`config.mk`:
```
export PLATFORM = ihp-sg13g2
export DESIGN_NAME = apb_led_pwm_regs
export DESIGN_NICKNAME = d
export VERILOG_FILES = /design/src/rtl/led_pwm_pkg.sv /design/src/rtl/led_pwm_channel.sv /design/src/rtl/apb_led_pwm_regs.sv
export SDC_FILE = /design/constraint.sdc
export NUM_CORES = 1
export LEC_CHECK = 0
export ABC_AREA = 1
export BUFFER_PORTS_ARGS = -buffer_cell sg13g2_buf_2
export CAP_MARGIN = 30
export CORE_MARGIN = 24
export CORE_UTILIZATION = 58
export CTS_CLUSTER_SIZE = 6
export DETAILED_ROUTE_END_ITERATION = 10
export PLACE_DENSITY = 0.82
export SLEW_MARGIN = 20
export SYNTH_ARGS = -nofsm -noshare
export SYNTH_HDL_FRONTEND = slang
export SYNTH_HIERARCHICAL = 1
export SYNTH_SLANG_ARGS = --single-unit
```
`constraint.sdc`:
```
create_clock -name PCLK -period 2.3 [get_ports PCLK]
set_clock_uncertainty 0.1 [all_clocks]
set_input_delay 0 -clock PCLK [delete_from_list [all_inputs] [get_ports PCLK]]
set_output_delay 0 -clock PCLK [all_outputs]
set_load 0.02 [all_outputs]
```
`src/rtl/led_pwm_pkg.sv`:
```
// Shared constants, mode encoding and field layout for the APB LED PWM register block.
`timescale 1ns/1ps
package led_pwm_pkg;

  localparam int unsigned APB_DW    = 32;
  localparam int unsigned HALF_W    = 8;
  localparam int unsigned CH_STRIDE = 8;

  localparam logic [APB_DW-1:0] LED_ID = 32'h4C45_4402;

  localparam logic [7:0] OFF_ID       = 8'h00;
  localparam logic [7:0] OFF_PRESCALE = 8'h04;
  localparam logic [7:0] OFF_CTRL0    = 8'h10;
  localparam logic [7:0] OFF_CFG0     = 8'h14;

  localparam int unsigned CTRL_MASK_LSB = 0;
  localparam int unsigned CTRL_MODE_LSB = 4;
  localparam int unsigned CFG_DUTY_LSB  = 0;
  localparam int unsigned CFG_HALF_LSB  = 16;

  typedef enum logic [1:0] {
    MODE_OFF    = 2'b00,
    MODE_STATIC = 2'b01,
    MODE_BLINK  = 2'b10,
    MODE_PWM    = 2'b11
  } mode_e;

  typedef struct packed {
    mode_e      mode;
    logic [2:0] mask;
  } ctrl_t;

  // Byte-lane merge of a write into the current register image.
  function automatic logic [APB_DW-1:0] strb_merge(input logic [APB_DW-1:0] old_v,
                                                   input logic [APB_DW-1:0] new_v,
                                                   input logic [3:0]        strb);
    logic [APB_DW-1:0] res;
    for (int b = 0; b < 4; b++) begin
      res[8*b +: 8] = strb[b] ? new_v[8*b +: 8] : old_v[8*b +: 8];
    end
    return res;
  endfunction

endpackage

```
`src/rtl/led_pwm_channel.sv`:
```
// One RGB channel: blink counter/phase, mode select and the registered colour output.
`timescale 1ns/1ps
module led_pwm_channel
  import led_pwm_pkg::*;
#(
  parameter int unsigned PWM_W = 8
) (
  input  logic              clk_i,
  input  logic              rst_ni,
  input  mode_e             mode_i,
  input  logic [2:0]        mask_i,
  input  logic [PWM_W-1:0]  duty_i,
  input  logic [HALF_W-1:0] half_i,
  input  logic [PWM_W-1:0]  pwm_cnt_i,
  input  logic              frame_end_i,
  input  logic              mode_chg_i,
  output logic [2:0]        led_o
);

  logic [HALF_W-1:0] blink_cnt_q, blink_cnt_d;
  logic              phase_q, phase_d;
  logic [2:0]        led_q, led_d;
  logic              on_c;

  // A mode change restarts the blink sequence from phase 0.
  always_comb begin
    blink_cnt_d = blink_cnt_q;
    phase_d     = phase_q;
    if (mode_chg_i) begin
      blink_cnt_d = '0;
      phase_d     = 1'b0;
    end else if (frame_end_i) begin
      if (blink_cnt_q == half_i) begin
        blink_cnt_d = '0;
        phase_d     = ~phase_q;
      end else begin
        blink_cnt_d = HALF_W'(blink_cnt_q + 1'b1);
      end
    end
  end

  always_comb begin
    on_c = 1'b0;
    case (mode_i)
      MODE_OFF:    on_c = 1'b0;
      MODE_STATIC: on_c = 1'b1;
      MODE_BLINK:  on_c = phase_q;
      MODE_PWM:    on_c = (duty_i > pwm_cnt_i);
      default:     on_c = 1'b0;
    endcase
    led_d = on_c ? mask_i : 3'b000;
  end

  always_ff @(posedge clk_i or negedge rst_ni) begin
    if (!rst_ni) begin
      blink_cnt_q <= '0;
      phase_q     <= 1'b0;
      led_q       <= 3'b000;
    end else begin
      blink_cnt_q <= blink_cnt_d;
      phase_q     <= phase_d;
      led_q       <= led_d;
    end
  end

  assign led_o = led_q;

endmodule

```
`src/rtl/apb_led_pwm_regs.sv`:
```
// APB slave holding prescaler and per-channel LED registers; drives NUM_CH RGB outputs.
`timescale 1ns/1ps
module apb_led_pwm_regs
  import led_pwm_pkg::*;
#(
  parameter int unsigned    AW        = 16,
  parameter int unsigned    DW        = 32,
  parameter logic [AW-1:0]  BASE_ADDR = 16'h0200,
  parameter int unsigned    NUM_CH    = 2,
  parameter int unsigned    PWM_W     = 8,
  parameter int unsigned    PRESC_W   = 16
) (
  input  logic                PCLK,
  input  logic                PRESETn,
  input  logic                PSEL,
  input  logic                PENABLE,
  input  logic                PWRITE,
  input  logic [AW-1:0]       PADDR,
  input  logic [DW-1:0]       PWDATA,
  input  logic [3:0]          PSTRB,
  output logic [DW-1:0]       PRDATA,
  output logic                PREADY,
  output logic                PSLVERR,
  output logic [3*NUM_CH-1:0] led_rgb
);

  logic [PRESC_W-1:0] presc_q, presc_d;
  logic [PRESC_W-1:0] presc_cnt_q, presc_cnt_d;
  logic [PWM_W-1:0]   pwm_cnt_q, pwm_cnt_d;
  ctrl_t              ctrl_q [NUM_CH];
  ctrl_t              ctrl_d [NUM_CH];
  logic [PWM_W-1:0]   duty_q [NUM_CH];
  logic [PWM_W-1:0]   duty_d [NUM_CH];
  logic [HALF_W-1:0]  half_q [NUM_CH];
  logic [HALF_W-1:0]  half_d [NUM_CH];

  logic [7:0]        off_c;
  logic              base_hit_c, access_c, addr_err_c, wr_en_c;
  logic              sel_id_c, sel_presc_c, mapped_c;
  logic [NUM_CH-1:0] sel_ctrl_c, sel_cfg_c, mode_chg_c;
  logic [DW-1:0]     rd_img_c, wmerge_c;
  logic              tick_c, frame_end_c;
  logic              unused_wmerge_c;

  assign off_c       = PADDR[7:0];
  assign base_hit_c  = (PADDR[AW-1:8] == BASE_ADDR[AW-1:8]);
  assign access_c    = PSEL & base_hit_c;
  assign sel_id_c    = (off_c == OFF_ID);
  assign sel_presc_c = (off_c == OFF_PRESCALE);

  always_comb begin
    for (int ch = 0; ch < NUM_CH; ch++) begin
      sel_ctrl_c[ch] = (off_c == 8'(OFF_CTRL0 + CH_STRIDE * ch));
      sel_cfg_c[ch]  = (off_c == 8'(OFF_CFG0 + CH_STRIDE * ch));
    end
  end

  // Gap offsets, anything past the last channel and unaligned addresses are all unmapped.
  assign mapped_c   = sel_id_c | sel_presc_c | (|sel_ctrl_c) | (|sel_cfg_c);
  assign addr_err_c = (off_c[1:0] != 2'b00) | ~mapped_c | (PWRITE & sel_id_c);
  assign wr_en_c    = access_c & PENABLE & PWRITE & ~addr_err_c;

  // Image of the addressed register, used both for reads and as the strobe-merge base.
  always_comb begin
    rd_img_c = '0;
    if (sel_id_c)    rd_img_c = LED_ID;
    if (sel_presc_c) rd_img_c = DW'(presc_q);
    for (int ch = 0; ch < NUM_CH; ch++) begin
      if (sel_ctrl_c[ch]) begin
        rd_img_c = DW'({ctrl_q[ch].mode, 1'b0, ctrl_q[ch].mask});
      end
      if (sel_cfg_c[ch]) begin
        rd_img_c = (DW'(half_q[ch]) << CFG_HALF_LSB) | (DW'(duty_q[ch]) << CFG_DUTY_LSB);
      end
    end
  end

  assign wmerge_c        = strb_merge(rd_img_c, PWDATA, PSTRB);
  assign unused_wmerge_c = ^wmerge_c;

  assign PRDATA  = (access_c & ~PWRITE & ~addr_err_c) ? rd_img_c : '0;
  assign PSLVERR = access_c & PENABLE & addr_err_c;
  assign PREADY  = 1'b1;

  always_comb begin
    presc_d    = presc_q;
    mode_chg_c = '0;
    for (int ch = 0; ch < NUM_CH; ch++) begin
      ctrl_d[ch] = ctrl_q[ch];
      duty_d[ch] = duty_q[ch];
      half_d[ch] = half_q[ch];
    end
    if (wr_en_c && sel_presc_c) presc_d = wmerge_c[PRESC_W-1:0];
    for (int ch = 0; ch < NUM_CH; ch++) begin
      if (wr_en_c && sel_ctrl_c[ch]) begin
        ctrl_d[ch].mask = wmerge_c[CTRL_MASK_LSB +: 3];
        ctrl_d[ch].mode = mode_e'(wmerge_c[CTRL_MODE_LSB +: 2]);
        mode_chg_c[ch]  = (ctrl_d[ch].mode != ctrl_q[ch].mode);
      end
      if (wr_en_c && sel_cfg_c[ch]) begin
        duty_d[ch] = wmerge_c[CFG_DUTY_LSB +: PWM_W];
        half_d[ch] = wmerge_c[CFG_HALF_LSB +: HALF_W];
      end
    end
  end

  // Prescaler restarts on any PRESCALE write so the new period takes effect cleanly.
  assign tick_c      = (presc_cnt_q == presc_q);
  assign frame_end_c = tick_c & (pwm_cnt_q == {PWM_W{1'b1}});

  always_comb begin
    if (wr_en_c && sel_presc_c) presc_cnt_d = '0;
    else if (tick_c)            presc_cnt_d = '0;
    else                        presc_cnt_d = PRESC_W'(presc_cnt_q + 1'b1);
    pwm_cnt_d = tick_c ? PWM_W'(pwm_cnt_q + 1'b1) : pwm_cnt_q;
  end

  always_ff @(posedge PCLK or negedge PRESETn) begin
    if (!PRESETn) begin
      presc_q     <= '0;
      presc_cnt_q <= '0;
      pwm_cnt_q   <= '0;
      for (int ch = 0; ch < NUM_CH; ch++) begin
        ctrl_q[ch] <= '{mode: MODE_OFF, mask: 3'b000};
        duty_q[ch] <= '0;
        half_q[ch] <= '0;
      end
    end else begin
      presc_q     <= presc_d;
      presc_cnt_q <= presc_cnt_d;
      pwm_cnt_q   <= pwm_cnt_d;
      for (int ch = 0; ch < NUM_CH; ch++) begin
        ctrl_q[ch] <= ctrl_d[ch];
        duty_q[ch] <= duty_d[ch];
        half_q[ch] <= half_d[ch];
      end
    end
  end

  for (genvar g = 0; g < NUM_CH; g++) begin : g_ch
    led_pwm_channel #(
      .PWM_W (PWM_W)
    ) u_ch (
      .clk_i       (PCLK),
      .rst_ni      (PRESETn),
      .mode_i      (ctrl_q[g].mode),
      .mask_i      (ctrl_q[g].mask),
      .duty_i      (duty_q[g]),
      .half_i      (half_q[g]),
      .pwm_cnt_i   (pwm_cnt_q),
      .frame_end_i (frame_end_c),
      .mode_chg_i  (mode_chg_c[g]),
      .led_o       (led_rgb[3*g +: 3])
    );
  end

endmodule

```
## After elaboration in Yosys (flattened, before gate mapping)

Index checks and enable logic that the tools add are counted.

| storage, ports and cells | value |
|---|---|
| bits in registers | 106 |
| output and inout port bits | 40 |

| cells by class | value |
|---|---|
| equality and inequality tests | 18 |
| reduce and logical (&&, ||, !) cells | 17 |
| multiplexer cells | 30 |
| magnitude comparators | 2 |
| add/sub/neg operators | 4 |
| bitwise gates (word level) | 21 |

Operators by type and width:

| kind | count |
|---|---|
| $mux W32 | 6 |
| $mux W8 | 9 |
| $or A24 B8 Y24 | 2 |
| $eq A8 B5 Y1 const B | 4 |
| $mux W16 | 2 |
| $mux W31 | 1 |
| $add A8 B1 Y8 const B | 3 |
| $add A16 B1 Y16 const B | 1 |
| $eq A16 B16 Y1 | 1 |
| $eq A8 B8 Y1 | 2 |
| $gt A8 B8 Y1 | 2 |
| $reduce_bool A2 Y1 | 5 |
| $and A1 B1 Y1 | 9 |
| $eq A2 B2 Y1 const B | 4 |
| $eq A8 B2 Y1 const B | 1 |
| $eq A8 B3 Y1 const B | 1 |
| $eq A8 B8 Y1 const B | 1 |
| $logic_not A8 Y1 | 1 |
| $mux W1 | 8 |
| $pmux W1 S4 | 2 |
| $mux W3 | 2 |
| $logic_and A1 B1 Y1 | 5 |
| $not A1 Y1 | 5 |
| $or A1 B1 Y1 | 5 |
| 5 further kinds | 10 |

## Logic depth before layout (Yosys ltp)

Gate-level depths: netlist of the first run.

| depth | value |
|---|---|
| word-level depth | 13 |
| gate-level depth with buffers | 20 |

## Hierarchy

Netlist of the first run, hierarchy kept.

Modules (own cells, without submodules):

| module | cells an instance | area each (um^2) | instances |
|---|---|---|---|
| apb_led_pwm_regs | 544 | 8021.0 | 1 |
| led_pwm_channel | 132 | 1552.9 | 2 |

## Worst setup path before layout of the first run

Ideal clock, no wire load.

| timing path | value |
|---|---|
| kind | register to register |
| from | register presc_cnt_q[0] |
| to | register g_ch[0].u_ch.blink_cnt_q[7] |
| data arrival time | 1.846 ns |
| path slack | 0.233 ns |
| required time | 2.080 ns |
| path buffers | 0 |
| setup time | 0.120 ns |
| cell stages (with the launch flop) | 17 |
| path through | dfrbpq_1 > xor2_1 > nor4_1 > nand2_1 > nor2_2 > nand3_1 > nor2b_1 > nand4_1 > nor3_1 > nor2_1 > inv_2 > nand2_2 > nor2_2 > nand3_1 > o21ai_1 > nand2_1 > nor2_1 |

| on the way | value |
|---|---|
| word-level cells in the longest chain between the ends | 3 |

RTL lines:

| item | RTL line | text |
|---|---|---|
| start, declared | apb_led_pwm_regs.sv:28 | `logic [PRESC_W-1:0] presc_cnt_q, presc_cnt_d;` |
| start signal, assigned | apb_led_pwm_regs.sv:130 | `presc_cnt_q <= presc_cnt_d;` |
| $eq A16 B16 Y1 | apb_led_pwm_regs.sv:108 | `assign tick_c = (presc_cnt_q == presc_q);` |
| $and A1 B1 Y1 | apb_led_pwm_regs.sv:109 | `assign frame_end_c = tick_c & (pwm_cnt_q == {PWM_W{1'b1}});` |
| net frame_end_c | apb_led_pwm_regs.sv:42 | `logic tick_c, frame_end_c;` |
| $reduce_bool A2 Y1 (no source line) | n/a |  |
| end signal, assigned | led_pwm_channel.sv:60 | `blink_cnt_q <= blink_cnt_d;` |
| end, declared | led_pwm_channel.sv:20 | `logic [HALF_W-1:0] blink_cnt_q, blink_cnt_d;` |

The timed path passes the listed nets, and every way through them passes these cells.
A chain may end at the register's enable or synchronous reset.

## Worst setup path after layout of the first run

| timing path | value |
|---|---|
| from | register presc_q[5] |
| to | register g_ch[0].u_ch.blink_cnt_q[7] |

| on the way | value |
|---|---|
| elaborated cells between the ends (all ways) | 12 |

RTL lines:

| item | RTL line | text |
|---|---|---|
| start, declared | apb_led_pwm_regs.sv:27 | `logic [PRESC_W-1:0] presc_q, presc_d;` |
| start signal, assigned | apb_led_pwm_regs.sv:129 | `presc_q <= presc_d;` |
| $eq A16 B16 Y1 | apb_led_pwm_regs.sv:108 |  |
| $and A1 B1 Y1 | apb_led_pwm_regs.sv:109 |  |
| net frame_end_c | apb_led_pwm_regs.sv:42 |  |
| $reduce_bool A2 Y1 (no source line) | n/a |  |

The timed path passes the listed nets, and every way through them passes these cells.

==> results of run 1 <==
==> worst max-delay path, delay by kind of cell (launching register included) <==
kind	cells	cell delay (ps)
compound gates	1	140
xor+xnor	1	120
buf+inv	2	170
flops	1	220
simple gates	13	1240
==> sequential cells by signal, indices dropped and copies added (netlist names) <==
signal,cells
duty_q,16
g_ch.u_ch/blink_cnt_q,16
half_q,16
presc_cnt_q,16
presc_q,16
ctrl_q,10
pwm_cnt_q,8
g_ch.u_ch/led_o,6
g_ch.u_ch/phase_q,2
==> layout make-up <==
cell class	count	area, um^2
clock buffers	17	392
clock inverters	6	32.7
fillers	805	4910
inverters	97	588
multi-input cells	575	5130
flip-flops and latches	106	5210
tie cells	6	43.5
repair buffers	192	1980
==> worst max path at each step <==
stage | end | depth (start not counted) | slack, ps
after detailed placement | g_ch[0].u_ch/blink_cnt_q[7] | 17 | 140
final | g_ch[0].u_ch/blink_cnt_q[7] | 17 | 180
after global placement | g_ch[0].u_ch/blink_cnt_q[7] | 17 | 210
after CTS | g_ch[0].u_ch/blink_cnt_q[7] | 17 | 120
after floorplan | g_ch[0].u_ch/blink_cnt_q[7] | 16 | 230
after global routing | g_ch[1].u_ch/blink_cnt_q[7] | 17 | -20
==> layout by cell type (no fill, tap or decap), drive strengths merged <==
master         n
nor2b         27
nor3          28
o21ai         86
dfrbpq       106
nor2          94
xnor2         16
a22oi         22
a21oi         37
tielo          5
buf          162
or4            1
nand4          6
nand3b         1
nand3         22
a21o           2
xor2          16
inv          103
nand2b        18
nand2        183
nor4           4
tiehi          1
and2           7
a221oi         5
dlygate4sd3   47
==> power groups by stage <==
stage                     registers, mW  clock network, mW  logic (mW)
final                              2.46              0.979       0.161
after CTS                          2.46              0.994       0.155
after floorplan                    2.49                  0      0.0402
after global placement             2.48                  0       0.103
after global routing               2.45               1.06       0.172
after detailed placement           2.48                  0       0.107
==> layer usage <==
layer / vias to the layer above / GRT usage (%)
Metal1: 3052 / -
Metal2: 2784 / 26.6
Metal3: 407 / 13.8
Metal4: 11 / 0.924
Metal5: - / 0
==> stage by stage <==
stage	power, mW	setup TNS, ps	cell area (um^2)
after detailed placement	2.59	0	12100
after floorplan	2.53	0	11200
final	3.60	0	13400
after global placement	2.59	0	12100
after CTS	3.60	0	13300
after global routing	3.69	-31.0	13400
==> cell families after synthesis <==
| family | count (synthesis) | share of synthesized area (%) |
|---|---|---|
| other | 2 | 0.130 |
| and+or+nand+nor | 391 | 28.7 |
| DFF | 106 | 46.7 |
| buffers and inverters | 125 | 7.32 |
| AOI/OAI and AO/OA | 152 | 13.1 |
| xor gates and xnor gates | 32 | 4.17 |
==> timing repair <==
action / in CTS / in global routing
setup endpoints to repair: 0 / 6
setup buffers: 0 / 3
hold buffers: 48 / 0
gates resized for setup: 0 / 16
hold endpoints to repair: 70 / 0
==> metrics.txt, run 1 <==
Slew headroom=87.1%; area delta synth->final=20.2%; register area share after synthesis=46.7%; failing checks=max-fanout violations; fmax=471 MHz; synth top area cells=dfrbpq_1 (47%), nand2_1 (11%), o21ai_1 (7.0%); Num CTS Buffers=17; setup slack after layout=~180 ps; NumNets Final=1052; synthesized area per cell=13.8 um^2; Worst setup startpoint=presc_q[5]; Pint=3.07 mW; clock network power share=27.2%; Metal4 WL=2.70 mm; worst hold start=PSTRB[0]; worst skew pair latency=about 340 ps; Metal2 Wirelength=between 10 and 15 mm; # diodes=0; uppermost layer routed=Metal5; Hold Path Sink=duty_q[15]; synth cell count leaders=nand2_1 (172), dfrbpq_1 (106), nor2_1 (86), o21ai_1 (86), inv_1 (85); CP max FO=4; max-cap check violation count=0; row count=35; CTS clk-pin slew, worst paths=40 ps; Psw=0.525 mW; vias in the first global route=~5900; Synth Cell Area=11100 um^2; warning count from the yosys run=5; Net Sw Frac=14.6%; routed via count=roughly 6300; first-pass GRT wire length=39.3 mm; slowest stage delay, CP=~220 ps; outcome=finished, violations left; detailed-routed wire length on Metal3=9.83 mm; Slew Limit Fails=0; reg2reg end=g_ch[0].u_ch/blink_cnt_q[7]; total leakage power=396 nW; GR Overflow Total=0; core area=18300 um^2; clock tree sinks=~110; CP endpoint kind=register; Yosys top cell by area=dfrbpq_1; IO Pins=97; sequential fraction of design power=68.3%; starting density of the core=60.8%; slowest CP cell=dfrbpq_1; Reg2Reg Setup Slack=180 ps; Critical Path RT=2420 ps; Worst EP arrival=2250 ps; Die Wd=187 um; routed wire length per instance=25.0 um; WHS Path Cells=5; startpoint types=register; worst slew pin tran=approximately 320 ps; share of cells above drive strength 1=roughly 16%; max-fanout violation count=1; pre-CTS setup slack=141 ps; Synth Instances=808; count leader, synth=nand2_1; Setup-failing EPs final=0; total length of routed wires=25.0 mm; period utilization=92.4%; Hold Crit Class=in2reg; Total GRT Usage=roughly 10%; DRT antenna net count=0; drc violations=0; R2R depth=17; CTS root buf=buf_4; distinct cell type count after synthesis=32; Synth Register Bits=106; initial DRC count=between 500 and 600; final critical-path required period=2120 ps; Clock Path Buffers=2; HPWL Detailed=18.6 mm; RSZ-0062 raised after global routing=yes; Final Util=between 70% and 80%; CP dominant cell by count=nor2_2; Avg Vias per Cell=6.26; CTS tree=built; Port Buffer Count=between 80 and 90; Comb power frac=4.5%; CP Cell Sequence=xor2_1, nor4_1, nand2_1, nor2_2, nand3_1, nor2b_1, nand4_1, nor3_1, buf_2, nor2_2, inv_2, nand2_2, nor2_2, nand3_1, o21ai_1, nand2_1, nor2_1; CTS H-Tree Depth=4; critical path type=reg2reg; Die Area=34800 um^2; VDD IR max=between 4 and 5 mV; antenna violations before repair=0; Well Taps=0; post-synth top area share=46.7%; first-pass iteration count of the detailed router=5; Critical R2R Launch=presc_q[5]; WHS=40.5 ps; dpl cells=926; Final Hold Viols=0; die height=187 um; post-route insts no fill=999; Power Density=269 nW/um^2; largest net degree at the start of global routing=17; top_reg_cell synth=dfrbpq_1; RePlAce Congestion=between 0.5 and 0.6
(Power assumes the default switching activity.)
==> run 2: changes to the inputs <==
PLACE_DENSITY = 0.85   (was 0.82)
==> run 2 against run 1 <==
Net effect: worst hold slack better by 26 ps; utilization is 1.4 points higher; cell area is 2.0% higher; sequential cell count stayed put; highest routed layer unchanged; register-to-register slack hardly changed; clock-buffer cell count stayed put; the run still ends with max-fanout violations unresolved; largest power group unchanged.
==> metrics.txt, run 2 (same netlist as run 1, synthesis figures left out) <==
routed wire length per instance=23.9 um (-4.6%); Worst EP arrival=2310 ps (+60 ps); dpl cells=924 (-0.22%); Clock Path Buffers=2 (unchanged); vias in the first global route=5742 (-2.1%); reg2reg end=g_ch[0].u_ch/blink_cnt_q[6]; period utilization=95.6% (+3.2 points); Well Taps=0 (unchanged); die height=187 um (unchanged); Final Util=74.6% (+1.4 points); worst skew pair latency=340 ps (about the same); total length of routed wires=24.4 mm (-2.4%); routed via count=6113 (-2.3%); antenna violations before repair=0 (unchanged); Die Wd=187 um (unchanged); CTS tree=built; drc violations=0 (unchanged); Post-Layout Inst Area=13600 um^2 (+2.0%); Total GRT Usage=9.35% (-0.61 points); Avg Vias per Cell=5.98 (-4.5%); VDD IR max=9.83 mV (+110%); NumNets Final=1075 (+2.2%); Fill cells=819 (+1.7%); DP Area=12100 um^2 (-0.16%); post-route insts no fill=1022 (+2.3%); largest net degree at the start of global routing=17 (unchanged); Hold Crit Class=in2reg; Critical R2R Launch=presc_q[12]; detailed-routed wire length on Metal3=9.85 mm (+0.20%); outcome=finished, violations left; R2R depth=19 (+2); startpoint types=input pin; Critical Path RT=2410 ps (about the same); # diodes=0 (unchanged); first-pass iteration count of the detailed router=5 (unchanged); clock tree sinks=106 (unchanged); total negative slack=0 ps (unchanged); worst slew pin tran=385 ps (+61.3 ps); RePlAce Congestion=0.561 (-0.90%); critical path type=in2reg; initial DRC count=566 (+13%); Port Buffer Count=81 (unchanged); final critical-path required period=2200 ps (+73.1 ps); RSZ-0062 raised after global routing=yes; worst hold start=PADDR[1]; Slew headroom=84.6% (-2.4 points); most frequent cells in the layout=nand2_1 (172), inv_1 (88), o21ai_1 (86); GR Overflow Total=0 (unchanged); setup slack after layout=102 ps (-73.1 ps); Setup-failing EPs final=0 (unchanged); CP max FO=7 (+3); Reg2Reg Setup Slack=190 ps (about the same); Power Density=264 nW/um^2 (-1.9%); Die Area=34800 um^2 (unchanged); CTS H-Tree Depth=4 (unchanged); core area=18300 um^2 (unchanged); first-pass GRT wire length=37.5 mm (-4.7%); DRT antenna net count=0 (unchanged); row count=35 (unchanged); fmax=455 MHz (-3.3%); Final Hold Viols=0 (unchanged); max-fanout violation count=1 (unchanged); failing checks=max-fanout violations; Hold Path Sink=ctrl_q[1]; share of cells above drive strength 1=16.9% (+1.4 points); Slew Limit Fails=0 (unchanged); CTS clk-pin slew, worst paths=40 ps (about the same); HPWL Detailed=17.4 mm (-6.4%); starting density of the core=60.8% (unchanged); Metal4 WL=1.75 mm (-35%); Num CTS Buffers=17 (unchanged); CTS root buf=buf_4; area delta synth->final=22.6%; CP endpoint kind=register; Metal2 Wirelength=12.8 mm (+3.2%); max-cap check violation count=0 (unchanged); total leakage power=380 nW (-3.9%); WHS Path Cells=8 (+3); IO Pins=97 (unchanged); pre-CTS setup slack=66.7 ps (-74.5 ps); Final Power=3.60 mW (about the same); most common cell after layout, fill and taps aside=nand2_1; WHS=66.5 ps (+26.0 ps)
## run 2: changes by cell type in the layout (fill, tap and decap cells not counted), moves of 2 or more
cell	before	now
buf_1	59	78
dfrbpq_1	97	82
dfrbpq_2	9	24
dlygate4sd3_1	47	53
buf_2	86	84
inv_1	90	88
inv_2	7	9
## run 2: repair_timing
| item | CTS | global route |
|---|---|---|
| hold buffers | 54 | 0 |
| endpoints found under the hold margin | 63 | 0 |
| gates resized for setup | 0 | 37 |
| setup buffers | 0 | 22 |
| setup endpoints to repair | 0 | 23 |
## run 2: cell type report
class,instances,area (um^2),share of cell area (%)
timing repair buffer,215,2190,16.1
clock inverter,6,32.7,0.239
tie,6,43.5,0.319
sequential,106,5240,38.4
clock buffer,17,392,2.87
multi-input combinational,575,5150,37.8
inverter,97,591,4.34
## run 2: critical path, stage by stage
cell and delay (ps):
dlygate4sd3_1 370, buf_2 100, inv_1 80, nand3_1 230
nor2_1 220, a22oi_1 120, nand3_1 80, nand2_2 140
xor2_1 140, a21oi_1 190, nor2_2 90, inv_2 40
nand2_2 70, nor2_2 80, nand3_1 100, buf_2 120
xnor2_1 100, nor2_1 60
## run 2: power by group
part           switching [mW]  internal [mW]  total (mW)
registers            0.000466           2.46        2.46
clock network           0.437          0.533       0.970
logic                  0.0806         0.0887       0.169
total                   0.518           3.08        3.60
## run 2: metal layers
metal	vias to the layer above	track usage, %	part of all wire [%]
Metal5	-	0	0.012
Metal4	2	0.260	7.2
Metal3	285	14.0	40
Metal2	2725	24.3	52
Metal1	3101	-	-
## run 2: worst max-delay path by stage
stage | slack (ps) | to | cells after the start | startpoint
final | 100 | g_ch[1].u_ch/blink_cnt_q[6] | 18 | PADDR[3]
after global routing | -90 | g_ch[1].u_ch/blink_cnt_q[7] | 19 | presc_q[12]
after CTS | 50 | duty_q[2] | 14 | PADDR[3]
after detailed placement | 70 | g_ch[1].u_ch/blink_cnt_q[6] | 21 | PADDR[6]
after global placement | 160 | g_ch[1].u_ch/blink_cnt_q[6] | 21 | PADDR[6]
after floorplan | 230 | g_ch[0].u_ch/blink_cnt_q[7] | 16 | presc_cnt_q[0]
==> run 3: changes to the inputs <==
PLACE_DENSITY = 0.86   (was 0.85)
SYNTH_HIERARCHICAL = unset   (was 1)
==> run 3 against run 2 <==
Net effect: the flow still finishes with violations (max-fanout violations); clock-buffer cell count did not move; sequential cell count stayed put; die area decreased by 1.2%; fmax up 4.0%; worst hold slack got worse by 32 ps; clock power about the same; sequential power up 3%; power up 3.3%; synthesized cell count decreased by 6.2%; cell area shrank 4.3%.
==> metrics.txt, run 3 <==
CTS root buf=buf_4; first-pass GRT wire length=37.6 mm (+0.35%); # diodes=0 (unchanged); Synth Instances=758 (-6.2%); Setup-failing EPs final=0 (unchanged); simple-gate area share of the yosys netlist=28.4% (-0.22 points); CTS tree=built; CP endpoint kind=register; starting density of the core=60.2% (-0.60 points); startpoint types=input pin; XOR/XNOR Fraction of Synth Area=5.71% (+1.5 points); synth cell count leaders=nand2_1 (149), dfrbpq_1 (106), o21ai_1 (86), inv_1 (64), nor2_1 (64); IO Pins=97 (unchanged); routed via count=6048 (-1.1%); most frequent cells in the layout=nand2_1 (149), dfrbpq_1 (106), o21ai_1 (86); Reg2Reg Setup Slack=370 ps (+180 ps); clock tree sinks=106 (unchanged); Die Wd=185 um (-0.62%); reg2reg end=g_ch[0].u_ch.blink_cnt_q[4]; first-pass iteration count of the detailed router=4 (-1); Worst EP arrival=2230 ps (-80 ps); count leader, synth=nand2_1; synth top area cells=dfrbpq_1 (47%), nand2_1 (9.9%), o21ai_1 (7.1%); final critical-path required period=2110 ps (-84.9 ps); antenna violations before repair=0 (unchanged); initial DRC count=559 (-1.2%); total length of routed wires=24.2 mm (-0.63%); Power Density=285 nW/um^2 (+7.9%); Final Hold Viols=0 (unchanged); multiplexer share of the synthesized area=0% (unchanged); worst slew pin tran=385 ps (-0.182 ps); fmax=473 MHz (+4.0%); die height=185 um (-0.62%); max-cap check violation count=0 (unchanged); Well Taps=0 (unchanged); total leakage power=410 nW (+7.7%); failing checks=max-fanout violations; Slew headroom=84.6% (about the same); HPWL Detailed=18.6 mm (+6.9%); Final Util=71.9% (-2.7 points); compound-cell area share of the yosys netlist=12.6% (-0.47 points); Num CTS Buffers=17 (unchanged); Synth Cell Area=10900 um^2 (-1.7%); distinct cell type count after synthesis=32 (unchanged); most common cell after layout, fill and taps aside=nand2_1; outcome=finished, violations left; Clock Path Buffers=2 (unchanged); share of cells above drive strength 1=15.1% (-1.8 points); WHS Path Cells=6 (-2); Total GRT Usage=9.47% (+0.12 points); Synth Register Bits=106 (unchanged); largest family of logic cells by synthesized area=simple AND/OR/NAND/NOR gates; worst hold start=PENABLE; routed wire length per instance=25.9 um (+8.7%); core area=18200 um^2 (-0.69%); warning count from the yosys run=1 (-4); Die Area=34400 um^2 (-1.2%); Port Buffer Count=81 (unchanged); Critical R2R Launch=pwm_cnt_q[2]; CP max FO=7 (unchanged); VDD IR max=3.66 mV (-63%); Hold Crit Class=in2reg; worst skew pair latency=340 ps (about the same); Slew Limit Fails=0 (unchanged); RSZ-0062 raised after global routing=no; Hold Path Sink=ctrl_q[2]; area delta synth->final=19.3%; NumNets Final=987 (-8.2%); synthesized area per cell=14.4 um^2 (+4.8%); DRT antenna net count=0 (unchanged); vias in the first global route=5653 (-1.5%); post-synth top area share=47.5% (+0.80 points); CTS H-Tree Depth=4 (unchanged); largest net degree at the start of global routing=17 (unchanged); RePlAce Congestion=0.503 (-10%); GR Overflow Total=0 (unchanged); Critical Path RT=2420 ps (about the same); top_reg_cell synth=dfrbpq_1; period utilization=91.9% (-3.7 points); CTS clk-pin slew, worst paths=40 ps (about the same); register area share after synthesis=47.5% (+0.80 points); drc violations=0 (unchanged); R2R depth=13 (-6); critical path type=in2reg; max-fanout violation count=1 (unchanged); row count=35 (unchanged); setup repair bufs after CTS=0 (unchanged); Avg Vias per Cell=6.48 (+8.3%); Yosys top cell by area=dfrbpq_1; total negative slack=0 ps (unchanged)
==> run 3: where the power goes <==
group          switching (mW)  total (mW)  internal, mW
registers              0.0179        2.53          2.51
logic                   0.119       0.221         0.103
clock network           0.436       0.969         0.533
==> run 3: cells by family after synthesis <==
kind of cell	after synthesis
simple gates	369
compound gates	141
flops	106
buf+inv	97
xor+xnor	43
other cells	2
==> run 3: how the worst max path moves through the flow <==
stage,to,slack [ps],startpoint
2_1_floorplan,g_ch[0].u_ch.blink_cnt_q[3],810,presc_cnt_q[4]
3_3_place_gp,g_ch[0].u_ch.blink_cnt_q[7],520,pwm_cnt_q[2]
3_5_place_dp,g_ch[0].u_ch.blink_cnt_q[4],450,pwm_cnt_q[2]
4_1_cts,ctrl_q[8],120,PADDR[1]
5_1_grt,g_ch[1].u_ch.blink_cnt_q[6],50,PADDR[4]
6_report,g_ch[1].u_ch.blink_cnt_q[6],190,PADDR[1]
==> run 3: metal layers <==
layer   wire [um]  GRT usage [%]  vias to the layer above  part of all wire [%]
Metal5         95              0                        -                  0.39
Metal4       1890           1.09                       13                   7.8
Metal3       9550           13.1                      351                    39
Metal2      12700           25.3                     2753                    52
Metal1          -              -                     2931                     -
==> run 3: critical path, stage by stage <==
cell and delay, ps:
dlygate4sd3_1 360, buf_2 80, nor2_2 90, dlygate4sd3_1 410
nand2_2 80, nor3_2 230, a21oi_1 170, nand3_1 130
nand2_2 170, nand2b_1 90, nand2_1 70, nand2_2 70
nand2_2 120, nand4_1 90, nand2_1 60
==> run 3: area by class of cell <==
type	count	area (um^2)
Clock buffer	17	392
Clock inverter	6	32.7
Fill cell	790	5110
Inverter	67	370
Multi-Input combinational cell	553	5120
Sequential cell	106	5190
Tie cell	6	43.5
Timing Repair Buffer	179	1900
==> run 3: repair_timing <==
| item | CTS | global route |
|---|---|---|
| gates resized for setup | 0 | 1 |
| setup endpoints to repair | 0 | 1 |
| hold buffers | 50 | 0 |
| hold endpoints to repair | 66 | 0 |
==> run 3: through the flow <==
step	cell area (um^2)	hold slack, ps	std cells	power, mW	worst slack (ps)
4_1_cts	13000	9.87	934	3.72	117
3_5_place_dp	11800	123	861	2.72	450
3_3_place_gp	11800	122	861	2.71	516
2_1_floorplan	11000	-6.94	762	2.64	810
6_report	13100	34.1	934	3.72	187
5_1_grt	13100	34.5	934	3.81	48.5
